`src/rtl/alien_rocket_launcher_pkg.sv`:
```
// Shared types and screen constants for the alien rocket launcher.
// Optional feature macro used by the design: ROCKET_HOMING_EN.
package alien_rocket_pkg;

    // 640x480 visible area.
    localparam int SCREEN_W      = 640;
    localparam int SCREEN_H      = 480;
    localparam int SCREEN_BOTTOM = 479;

    typedef logic [10:0] coord_t;

    typedef enum logic [1:0] {
        IDLE   = 2'd0,
        FLYING = 2'd1,
        HIT    = 2'd2
    } rocket_state_t;

    // Widen a screen coordinate so sums near the screen edge cannot wrap.
    function automatic logic [11:0] ext12(input coord_t v);
        return {1'b0, v};
    endfunction

endpackage

```
`src/rtl/alien_rocket_launcher_if.sv`:
```
// Launch handshake between the alien-grid shooter selector (master) and
// the rocket launcher (slave).
//
// Handshake: launchValid/launchX/launchY are held by the master while it
// has a candidate. launchAck is a one-cycle pulse from the slave meaning
// "this candidate was taken this cycle"; it can only rise in a cycle with
// startOfFrame high. A candidate without an ack is simply not taken and
// the master may keep or change it.
interface alien_rocket_launcher_if;
    import alien_rocket_pkg::*;

    logic   launchValid;
    coord_t launchX;
    coord_t launchY;
    logic   launchAck;

    modport master (
        output launchValid,
        output launchX,
        output launchY,
        input  launchAck
    );

    modport slave (
        input  launchValid,
        input  launchX,
        input  launchY,
        output launchAck
    );

endinterface

```
`src/rtl/alien_rocket_launcher_rocket_slot.sv`:
```
// One rocket slot: IDLE/FLYING/HIT state machine, position, registered
// pixel-cover test and the sticky per-frame hit bit.
// With ROCKET_HOMING_EN defined, x steps one pixel per frame toward player_x_i.
module rocket_slot
    import alien_rocket_pkg::*;
#(
    parameter int ROCKET_W      = 4,
    parameter int ROCKET_H      = 12,
    parameter int ROCKET_SPEED  = 4,
    parameter int BOTTOM_Y      = SCREEN_BOTTOM
) (
    input  logic          clk,
    input  logic          rst_n,
    input  logic          start_of_frame,
    input  logic          launch_i,
    input  coord_t        launch_x_i,
    input  coord_t        launch_y_i,
    input  coord_t        pixel_x_i,
    input  coord_t        pixel_y_i,
    input  logic          player_draw_i,
`ifdef ROCKET_HOMING_EN
    input  coord_t        player_x_i,
`endif
    output logic          draw_o,
    output logic          hit_o,
    output logic          active_o,
    output rocket_state_t state_o
);

    rocket_state_t state_q, state_d;
    coord_t        x_q, x_d;
    coord_t        y_q, y_d;
    logic          cover_q, cover_d;
    logic          hit_q, hit_d;

    logic [11:0]   y_moved;
    logic [11:0]   launch_y_ext;
    logic          in_x;
    logic          in_y;
    logic          collide;

    // Cover test, collision detect and next-state/coordinate update.
    always_comb begin
        state_d      = state_q;
        x_d          = x_q;
        y_d          = y_q;
        hit_d        = hit_q;

        y_moved      = ext12(y_q) + 12'(ROCKET_SPEED);
        launch_y_ext = ext12(launch_y_i) + 12'(ROCKET_H);

        in_x    = (ext12(pixel_x_i) >= ext12(x_q)) &&
                  (ext12(pixel_x_i) <  ext12(x_q) + 12'(ROCKET_W));
        in_y    = (ext12(pixel_y_i) >= ext12(y_q)) &&
                  (ext12(pixel_y_i) <  ext12(y_q) + 12'(ROCKET_H));
        cover_d = (state_q == FLYING) && in_x && in_y;

        // cover_q belongs to the pixel the player request is aligned with.
        collide = cover_q && (state_q == FLYING) && player_draw_i;

        case (state_q)
            IDLE: begin
                hit_d = 1'b0;
                if (launch_i) begin
                    state_d = FLYING;
                    x_d     = launch_x_i;
                    y_d     = launch_y_ext[10:0];
                end
            end
            FLYING: begin
                // A collision beats a coincident frame step: no move.
                if (collide) begin
                    state_d = HIT;
                    hit_d   = 1'b1;
                end else if (start_of_frame) begin
                    if (y_moved >= 12'(BOTTOM_Y)) begin
                        state_d = IDLE;
                    end else begin
                        y_d = y_moved[10:0];
`ifdef ROCKET_HOMING_EN
                        if (x_q < player_x_i) begin
                            x_d = x_q + 11'd1;
                        end else if (x_q > player_x_i) begin
                            x_d = x_q - 11'd1;
                        end
`endif
                    end
                end
            end
            HIT: begin
                if (start_of_frame) begin
                    state_d = IDLE;
                    hit_d   = 1'b0;
                end
            end
            default: begin
                state_d = IDLE;
                hit_d   = 1'b0;
            end
        endcase
    end

    // Slot state, position, cover and hit registers.
    always_ff @(posedge clk or negedge rst_n) begin
        if (!rst_n) begin
            state_q <= IDLE;
            x_q     <= '0;
            y_q     <= '0;
            cover_q <= 1'b0;
            hit_q   <= 1'b0;
        end else begin
            state_q <= state_d;
            x_q     <= x_d;
            y_q     <= y_d;
            cover_q <= cover_d;
            hit_q   <= hit_d;
        end
    end

    // Only a slot still flying is drawn; this also masks the stale cover
    // bit in the cycle the slot turns HIT.
    assign draw_o   = cover_q && (state_q == FLYING);
    assign hit_o    = hit_q;
    assign active_o = (state_q != IDLE);
    assign state_o  = state_q;

endmodule

```
`src/rtl/alien_rocket_launcher.sv`:
```
// Alien rocket launcher: NUM_ROCKETS rocket slots, a lowest-free-slot launch
// arbiter and a frame cooldown between launches.
// Optional feature macro: ROCKET_HOMING_EN (adds playerX; rockets drift
// one pixel per frame toward it).
module alien_rocket_launcher
    import alien_rocket_pkg::*;
#(
    parameter int NUM_ROCKETS     = 3,
    parameter int ROCKET_W        = 4,
    parameter int ROCKET_H        = 12,
    parameter int ROCKET_SPEED    = 4,
    parameter int BOTTOM_Y        = SCREEN_BOTTOM,
    parameter int COOLDOWN_FRAMES = 40
) (
    input  logic                     clk,
    input  logic                     resetN,
    input  logic                     startOfFrame,
    input  coord_t                   pixelX,
    input  coord_t                   pixelY,
    input  logic                     playerDrawingRequest,
`ifdef ROCKET_HOMING_EN
    input  coord_t                   playerX,
`endif
    alien_rocket_launcher_if.slave   launch_if,
    output logic                     rocketDrawingRequest,
    output logic [NUM_ROCKETS-1:0]   playerHitByRocket,
    output logic [NUM_ROCKETS-1:0]   activeRockets
);

    localparam int CD_W = $clog2(COOLDOWN_FRAMES + 1);

    logic [CD_W-1:0]        cooldown_q, cooldown_d;
    logic [NUM_ROCKETS-1:0] idle_vec;
    logic [NUM_ROCKETS-1:0] launch_sel;
    logic [NUM_ROCKETS-1:0] draw_vec;
    logic                   launch_fire;
    logic                   slot_found;
    rocket_state_t          slot_state [NUM_ROCKETS];

    // Lowest-index idle slot; a launch is fired only when every condition
    // holds in the same startOfFrame cycle (and never while in reset).
    always_comb begin
        launch_sel = '0;
        slot_found = 1'b0;
        for (int i = 0; i < NUM_ROCKETS; i++) begin
            if (idle_vec[i] && !slot_found) begin
                launch_sel[i] = 1'b1;
                slot_found    = 1'b1;
            end
        end
        launch_fire = resetN && startOfFrame && launch_if.launchValid &&
                      (cooldown_q == '0) && slot_found;
    end

    // Cooldown: reload on launch, otherwise count frames down to zero.
    always_comb begin
        cooldown_d = cooldown_q;
        if (launch_fire) begin
            cooldown_d = CD_W'(COOLDOWN_FRAMES);
        end else if (startOfFrame && (cooldown_q != '0)) begin
            cooldown_d = cooldown_q - CD_W'(1);
        end
    end

    // Cooldown register.
    always_ff @(posedge clk or negedge resetN) begin
        if (!resetN) begin
            cooldown_q <= '0;
        end else begin
            cooldown_q <= cooldown_d;
        end
    end

    for (genvar g = 0; g < NUM_ROCKETS; g++) begin : g_slot
        rocket_slot #(
            .ROCKET_W     (ROCKET_W),
            .ROCKET_H     (ROCKET_H),
            .ROCKET_SPEED (ROCKET_SPEED),
            .BOTTOM_Y     (BOTTOM_Y)
        ) u_slot (
            .clk            (clk),
            .rst_n          (resetN),
            .start_of_frame (startOfFrame),
            .launch_i       (launch_fire && launch_sel[g]),
            .launch_x_i     (launch_if.launchX),
            .launch_y_i     (launch_if.launchY),
            .pixel_x_i      (pixelX),
            .pixel_y_i      (pixelY),
            .player_draw_i  (playerDrawingRequest),
`ifdef ROCKET_HOMING_EN
            .player_x_i     (playerX),
`endif
            .draw_o         (draw_vec[g]),
            .hit_o          (playerHitByRocket[g]),
            .active_o       (activeRockets[g]),
            .state_o        (slot_state[g])
        );

        assign idle_vec[g] = (slot_state[g] == IDLE);
    end

    assign launch_if.launchAck = launch_fire;
    assign rocketDrawingRequest = |draw_vec;

endmodule

```
`src/flat_wrapper.sv`:
```
// flat-port wrapper written by rule: the top's interface ports become plain ports
module alien_rocket_launcher_flat import alien_rocket_pkg::*;
#(
    parameter int NUM_ROCKETS     = 3,
    parameter int ROCKET_W        = 4,
    parameter int ROCKET_H        = 12,
    parameter int ROCKET_SPEED    = 4,
    parameter int BOTTOM_Y        = SCREEN_BOTTOM,
    parameter int COOLDOWN_FRAMES = 40
)
  (clk, resetN, startOfFrame, pixelX, pixelY, playerDrawingRequest, rocketDrawingRequest, playerHitByRocket, activeRockets, launch_if_launchValid, launch_if_launchX, launch_if_launchY, launch_if_launchAck);
  alien_rocket_launcher_if launch_if_i ();
  input  logic clk;
  input  logic resetN;
  input  logic startOfFrame;
  input  coord_t pixelX;
  input  coord_t pixelY;
  input  logic playerDrawingRequest;
  output logic rocketDrawingRequest;
  output logic [NUM_ROCKETS-1:0] playerHitByRocket;
  output logic [NUM_ROCKETS-1:0] activeRockets;
  input wire logic [$bits(launch_if_i.launchValid)-1:0] launch_if_launchValid;
  input wire logic [$bits(launch_if_i.launchX)-1:0] launch_if_launchX;
  input wire logic [$bits(launch_if_i.launchY)-1:0] launch_if_launchY;
  output wire logic [$bits(launch_if_i.launchAck)-1:0] launch_if_launchAck;
  assign launch_if_i.launchValid = launch_if_launchValid;
  assign launch_if_i.launchX = launch_if_launchX;
  assign launch_if_i.launchY = launch_if_launchY;
  assign launch_if_launchAck = launch_if_i.launchAck;
  alien_rocket_launcher #(.NUM_ROCKETS(NUM_ROCKETS), .ROCKET_W(ROCKET_W), .ROCKET_H(ROCKET_H), .ROCKET_SPEED(ROCKET_SPEED), .BOTTOM_Y(BOTTOM_Y), .COOLDOWN_FRAMES(COOLDOWN_FRAMES)) u_core (.clk(clk), .resetN(resetN), .startOfFrame(startOfFrame), .pixelX(pixelX), .pixelY(pixelY), .playerDrawingRequest(playerDrawingRequest), .launch_if(launch_if_i), .rocketDrawingRequest(rocketDrawingRequest), .playerHitByRocket(playerHitByRocket), .activeRockets(activeRockets));
endmodule
```
`config.mk`:
```
export PLATFORM = asap7
export DESIGN_NAME = alien_rocket_launcher_flat
export DESIGN_NICKNAME = d
export VERILOG_FILES = /design/src/rtl/alien_rocket_launcher_pkg.sv /design/src/rtl/alien_rocket_launcher_if.sv /design/src/rtl/alien_rocket_launcher_rocket_slot.sv /design/src/rtl/alien_rocket_launcher.sv /design/src/flat_wrapper.sv
export SDC_FILE = /design/constraint.sdc
export NUM_CORES = 1
export LEC_CHECK = 0
export BUFFER_PORTS_ARGS = -buffer_cell BUFx2_ASAP7_75t_R
export CAP_MARGIN = 25
export CORE_MARGIN = 1.2
export CORE_UTILIZATION = 45
export CORNER = BC
export DETAILED_ROUTE_END_ITERATION = 10
export GPL_TIMING_DRIVEN = 0
export PLACE_DENSITY_LB_ADDON = 0.1
export SLEW_MARGIN = 20
export SYNTH_ARGS = -nofsm -noshare
export SYNTH_HDL_FRONTEND = slang
export SYNTH_SLANG_ARGS = --single-unit
```
`constraint.sdc`:
```
# times in ps, capacitances in fF
create_clock -name clk -period 610 [get_ports clk]
set_clock_uncertainty 5 [all_clocks]
set_input_delay 91.5 -clock clk [delete_from_list [all_inputs] [get_ports clk]]
set_output_delay 91.5 -clock clk [all_outputs]
set_load 5 [all_outputs]
```
Word level (Yosys, flattened, before mapping)

Index checks and enable logic that the tools add are counted.
Widths: inputs -> output; s select.

Register bits after elaboration: 84
Input port bits: 49
Output and inout port bits: 8
Word-level logic and storage cells: 172

Add/subtract/negate cells: 11
$lt $le $gt $ge: 15
Equal/unequal tests: 30
Muxes and demuxes: 45
Reduce and logical (&&, ||, !) cells: 55

Operators by type and width:

| kind                  | count |
|---|---|
| $mux 11               | 12 |
| $add 11x3->12 const B | 6 |
| $lt 11x12->1          | 6 |
| $ge 11x11->1          | 6 |
| $pmux 11 s2           | 3 |
| $add 11x4->12 const B | 3 |
| $ge 12x9->1 const B   | 3 |
| $ne 2x2->1 const B    | 18 |
| $logic_and 1x1->1     | 28 |
| $mux 2                | 13 |
| $pmux 2 s3            | 3 |
| $reduce_and 5->1      | 3 |
| $reduce_bool 2->1     | 7 |
| $mux 6                | 2 |
| $reduce_and 2->1      | 6 |
| $reduce_and 4->1      | 3 |
| $add 11x4->11 const B | 1 |
| $mux 1                | 9 |
| $ne 3x2->1 const B    | 3 |
| $ne 3x3->1 const B    | 3 |
| $eq 2x1->1 const B    | 3 |
| $eq 2x2->1 const B    | 3 |
| $logic_not 2->1       | 3 |
| $logic_not 6->1       | 1 |
| 5 further kinds       | 8 |

Longest topological paths before layout

Depth after elaboration: 12
Gate-level depth with buffers: 10
Gate-level depth less buffers: 9

Cells and area by module

From an unflattened synthesis, not the netlist that was laid out.

Cells, all modules: 944
Area total of the unflattened synthesis: 118.433 um^2

Modules (own cells, without submodules):

| module                                    | instances | cells an instance | area an instance (um^2) | sequential area each (um^2) |
|---|---|---|---|---|
| rocket_slot (u_core.g_slot[0].u_slot ...) | 2         | 298               | 37.223                  | 9.856 |
| rocket_slot (u_core.g_slot[2].u_slot)     | 1         | 310               | 38.214                  | 9.856 |
| alien_rocket_launcher                     | 1         | 38                | 5.774                   | 2.274 |

Worst setup path before layout

OpenSTA, ideal clock, no wires.

Path kind: input port to flip-flop
From: in pixelY[4]
To: reg u_core.g_slot[1].u_slot.cover_q
Setup time: 14.6 ps
Data arrival time: 268.5 ps
Required time: 590.4 ps
Slack: 321.9 ps
Cell stages on the path: 10
Path buffers: 2
Cells stage by stage: BUFx2 BUFx2 OA22x2 OA22x2 AND3x1 OA21x2 AOI211x1 OR5x1 AOI221x1 OA21x2

Word-level cells in the longest chain between the ends: 3
Elaborated cells between the ends (all ways): 4
Classes of those cells: order compare: 2; reduce/logical: 2

Ends and longest elaborated chain:

| what                                                | line                                                                             | source |
|---|---|---|
| from (decl)                                         | flat_wrapper.sv:17                                                               | `input coord_t pixelY;` |
| $lt 11x12->1 / $ge 11x11->1 (equally long branches) | alien_rocket_launcher_rocket_slot.sv:55, alien_rocket_launcher_rocket_slot.sv:54 |  |
| $logic_and 1x1->1 *                                 | alien_rocket_launcher_rocket_slot.sv:54                                          | `in_y = (ext12(pixel_y_i) >= ext12(y_q)) &&` |
| $logic_and 1x1->1 *                                 | alien_rocket_launcher_rocket_slot.sv:56                                          | `cover_d = (state_q == FLYING) && in_x && in_y;` |
| net u_core.g_slot[1].u_slot.cover_d                 | alien_rocket_launcher_rocket_slot.sv:33                                          | `logic cover_q, cover_d;` |
| to (signal assigned)                                | alien_rocket_launcher_rocket_slot.sv:115                                         | `cover_q <= cover_d;` |
| to (decl)                                           | alien_rocket_launcher_rocket_slot.sv:33                                          |  |

The timed path passes the listed nets; every way through them passes the cells marked *.
A chain may end at the register's enable or synchronous reset.

Worst setup path in the final report

From: in resetN
To: out launch_if_launchAck

Word-level cells in the longest chain between the ends: 4

Ends and longest elaborated chain:

| what                           | line                        | source |
|---|---|---|
| from (decl)                    | flat_wrapper.sv:14          | `input logic resetN;` |
| $logic_and 1x1->1 (3 in a row) | alien_rocket_launcher.sv:51 | `launch_fire = resetN && startOfFrame && launch_if.launchValid &&` |
| $logic_and 1x1->1              | alien_rocket_launcher.sv:52 | `(cooldown_q == '0) && slot_found;` |
| to (decl)                      | flat_wrapper.sv:25          | `output wire logic [$bits(launch_if_i.launchAck)-1:0] launch_if_launchAck;` |

No other way between the ends.

==> flow_summary.yaml <==
yosys:
  ys.flop_type: "DFFASRHQNx1"
  yosysSeqAreaShare_pct: 27.91
  synthAdderAreaFrac_pct: 2.991
  netlist_area_sq_um: 114.1
  syn_inst: 919
  synth_comb_area_leader: "compound AO/OA/AOI/OAI gates"
  synth_xor_xnor_area_share_pct: 5.777
  synthSimpleGateAreaFrac_pct: 19.48
  synthDistinctLibCells: 46
  async_flop_share_pct: 100.0
  avgSynthCellArea_sq_um: 0.1241
  ys_warn_count: 1
  synth-seq-cells: 84
  synth_compound_area_share_pct: 34.65
flow_run:
  cap_violations: 0
die:
  fp-row-count: 58
  start_util_pct: 45.88
  die_h_um: 18.32
  coreArea_sq_um: 248.6
  fp.dieW_um: 18.32
  ioPinCount: 57
  die-area_sq_um: 335.7
global_routing:
  grt_pass1_vias: 8112
  grt_pass1_wl_mm: 4.354
  gr-total-overflow: 0
  globalRouteTotalUtil_pct: 9.960
  grt_max_degree: 46
worst_setup_path:
  crit_family: "buffers and inverters"
  cp_max_fo: 45
  cp.required_ps: 514
  path_buf_inv: 5
  cpPeakStageDelay_ps: 36
  critPathCaptureType: "output port"
  slowest_stage: "BUFx3"
  cp.arrival_ps: 318
  crit_path_start_kind: "input pin"
  cpMostUsedCell: "BUFx6f"
  critical_path_class: "in -> out"
  crit_chain: "BUFx3, BUFx16f, AND3x1, AND4x1, BUFx6f, OA21x2, BUFx6f, BUFx2"
place:
  placed_cell_area_sq_um: 124.7
  pre_cts_ws_ps: 207.6
  dpl.cell_count: 1164
  numPortBuffers: 45
  hpwl_mm: 2.180
  gp_congestion: 0.5683
clock_tree:
  insertion_delay_ps: 50
  postCtsSetupBuffers: 0
  path_clk_slew_ps: 21
  cts_root_buf: "BUFx4"
  cts_resized: 0
  tritoncts: "done"
  numCtsBuffers: 9
  htreeDepth: 3
  postCtsHoldBufs: 0
  cts.sinks: 84
  cts_buffer_depth: 2
timing:
  slew_headroom_pct: 62.40
  layout_setup_ws_ps: 195.9
  fin_crit_sh_pct: 67.88
  holdWs_ps: 38.65
  setup_violations: 0
  tns_ps: 0
  worst_pin_slew_ps: 120.3
  period_needed_ps: 414.1
  slew_viol_final: 0
  hold_viol_final: 0
  fmax_mhz: 2415
  rsz0062_at_grt: "false"
power:
  power.share.sequential_pct: 33.2
  switching_share_pct: 38.22
  switching_power_uw: 257.7
  p_leak_nw: 76.50
  max-vdd-ir-drop_uv: 1439
  comb_power_share_pct: 46.8
  powerDensity_nw_per_um2: 5327
  intPower_uw: 416.5
  clkPwrFrac_pct: 20.0
layout:
  final_cell_mix: "BUFx2 (131), AO21x1 (116), DFFASRHQNx1 (84), TIEHIx1 (84), INVx1 (80)"
  drive_above_1_share_pct: 38.44
  synthToLayoutAreaGrowth_pct: 10.97
  fillCellCount: 1473
  nets: 1108
  final_cell_count_no_fill: 1180
  stdcell_area_sq_um: 126.6
  final_common_cell: "BUFx2"
  diodes: 0
route:
  wire_per_inst_um: 2.411
  post_drt_via_cell_ratio: 8.024
  via_count: 9468
  dr.pass1.iters: 4
  drtAntennaViolNets: 0
  drtIter0Drc: 241
  drc: 0
  wirelength_mm: 2.845
outcome:
  status: "complete, no violations"
hold_path:
  hold_path.class: "reg -> reg"
[cell usage after synthesis, drive strengths merged, types with 5 or more instances]
cell / instances / area share [%]
AND3: 27 / 2.1
OA22: 13 / 1.7
OAI22: 5 / 0.64
NAND2: 31 / 2.4
INV: 81 / 3.2
XNOR2: 19 / 2.7
OR4: 10 / 0.91
OA211: 23 / 2.4
DFFASRHQN: 84 / 28
AO21: 116 / 8.9
AO221: 18 / 2.3
AOI21: 15 / 1.5
XOR2: 22 / 3.1
NOR2: 46 / 3.5
OA222: 5 / 0.77
OAI21: 11 / 1.1
AND2: 35 / 2.7
AO32: 39 / 4.0
OR3: 42 / 3.2
MAJ: 26 / 3.0
BUF: 90 / 6.0
AO22: 22 / 2.5
OA21: 70 / 6.3
AND4: 12 / 1.1
OR2: 31 / 2.4
[layout make-up]
class / count / area (sq um) / share of cell area, %
Tie cell: 84 / 3.674 / 2.903
Clock buffer: 12 / 1.298 / 1.025
Clock inverter: 4 / 0.5832 / 0.4607
Multi-Input combinational cell: 663 / 71.75 / 56.68
Buffer: 90 / 6.838 / 5.402
Timing Repair Buffer: 46 / 3.616 / 2.856
Inverter: 81 / 3.601 / 2.845
Tap cell: 116 / 3.383 / 2.672
Sequential cell: 84 / 31.84 / 25.16
[registers in the layout, indices dropped and copies added (netlist names)]
| name | count |
|---|---|
| u_core.cooldown_q | 6 |
| u_core.g_slot.u_slot.cover_q | 3 |
| u_core.g_slot.u_slot.hit_o | 3 |
| u_core.g_slot.u_slot.state_o | 6 |
| u_core.g_slot.u_slot.x_q | 33 |
| u_core.g_slot.u_slot.y_q | 33 |
[worst paths after layout]
kind                                           startpoint                              to  slack, ps  cells after the start
setup / recovery                                   resetN             launch_if_launchAck        196                      8
hold / removal             u_core.g_slot[2].u_slot.y_q[1]  u_core.g_slot[2].u_slot.y_q[1]         39                      1
setup reg to reg                     u_core.cooldown_q[0]  u_core.g_slot[1].u_slot.y_q[9]        327                      7
hold reg to reg            u_core.g_slot[2].u_slot.y_q[1]  u_core.g_slot[2].u_slot.y_q[1]         39                      1
max in group asynchronous                          resetN  u_core.g_slot[0].u_slot.y_q[8]        481                      2
min in group asynchronous                          resetN  u_core.g_slot[1].u_slot.x_q[7]         43                      1
[metrics by stage]
step | util (%) | power, mW
final | 50.91 | 0.6743
after global routing | 50.91 | 0.6981
after CTS | 50.91 | 0.6751
after detailed placement | 50.16 | 0.5429
after global placement | 50.02 | 0.5416
after floorplan | - | 0.4980
[routing by layer]
layer	GRT usage, %	wire, um	vias up	part of all wire (%)
M1	-	-	3514	-
M2	27.09	1231	5375	43
M3	18.26	1293	529	45
M4	1.454	263	48	9.2
M5	2.002	54	2	1.9
M6	0	2	0	0.070
M7	0	0	-	0
[power groups by stage]
stage	sequential (mW)	clock, mW	combinational (mW)
2_1_floorplan	0.225	0	0.273
3_3_place_gp	0.230	0	0.312
3_5_place_dp	0.229	0	0.314
4_1_cts	0.224	0.137	0.314
5_1_grt	0.226	0.143	0.329
6_report	0.224	0.135	0.316
[cell families after synthesis]
group,count (synthesis)
compound gates,352
simple gates,244
buf+inv,171
flops,84
xor+xnor,41
fa+ha+maj,26
other cells,1
No activity file was read; power rests on OpenSTA's default activity.
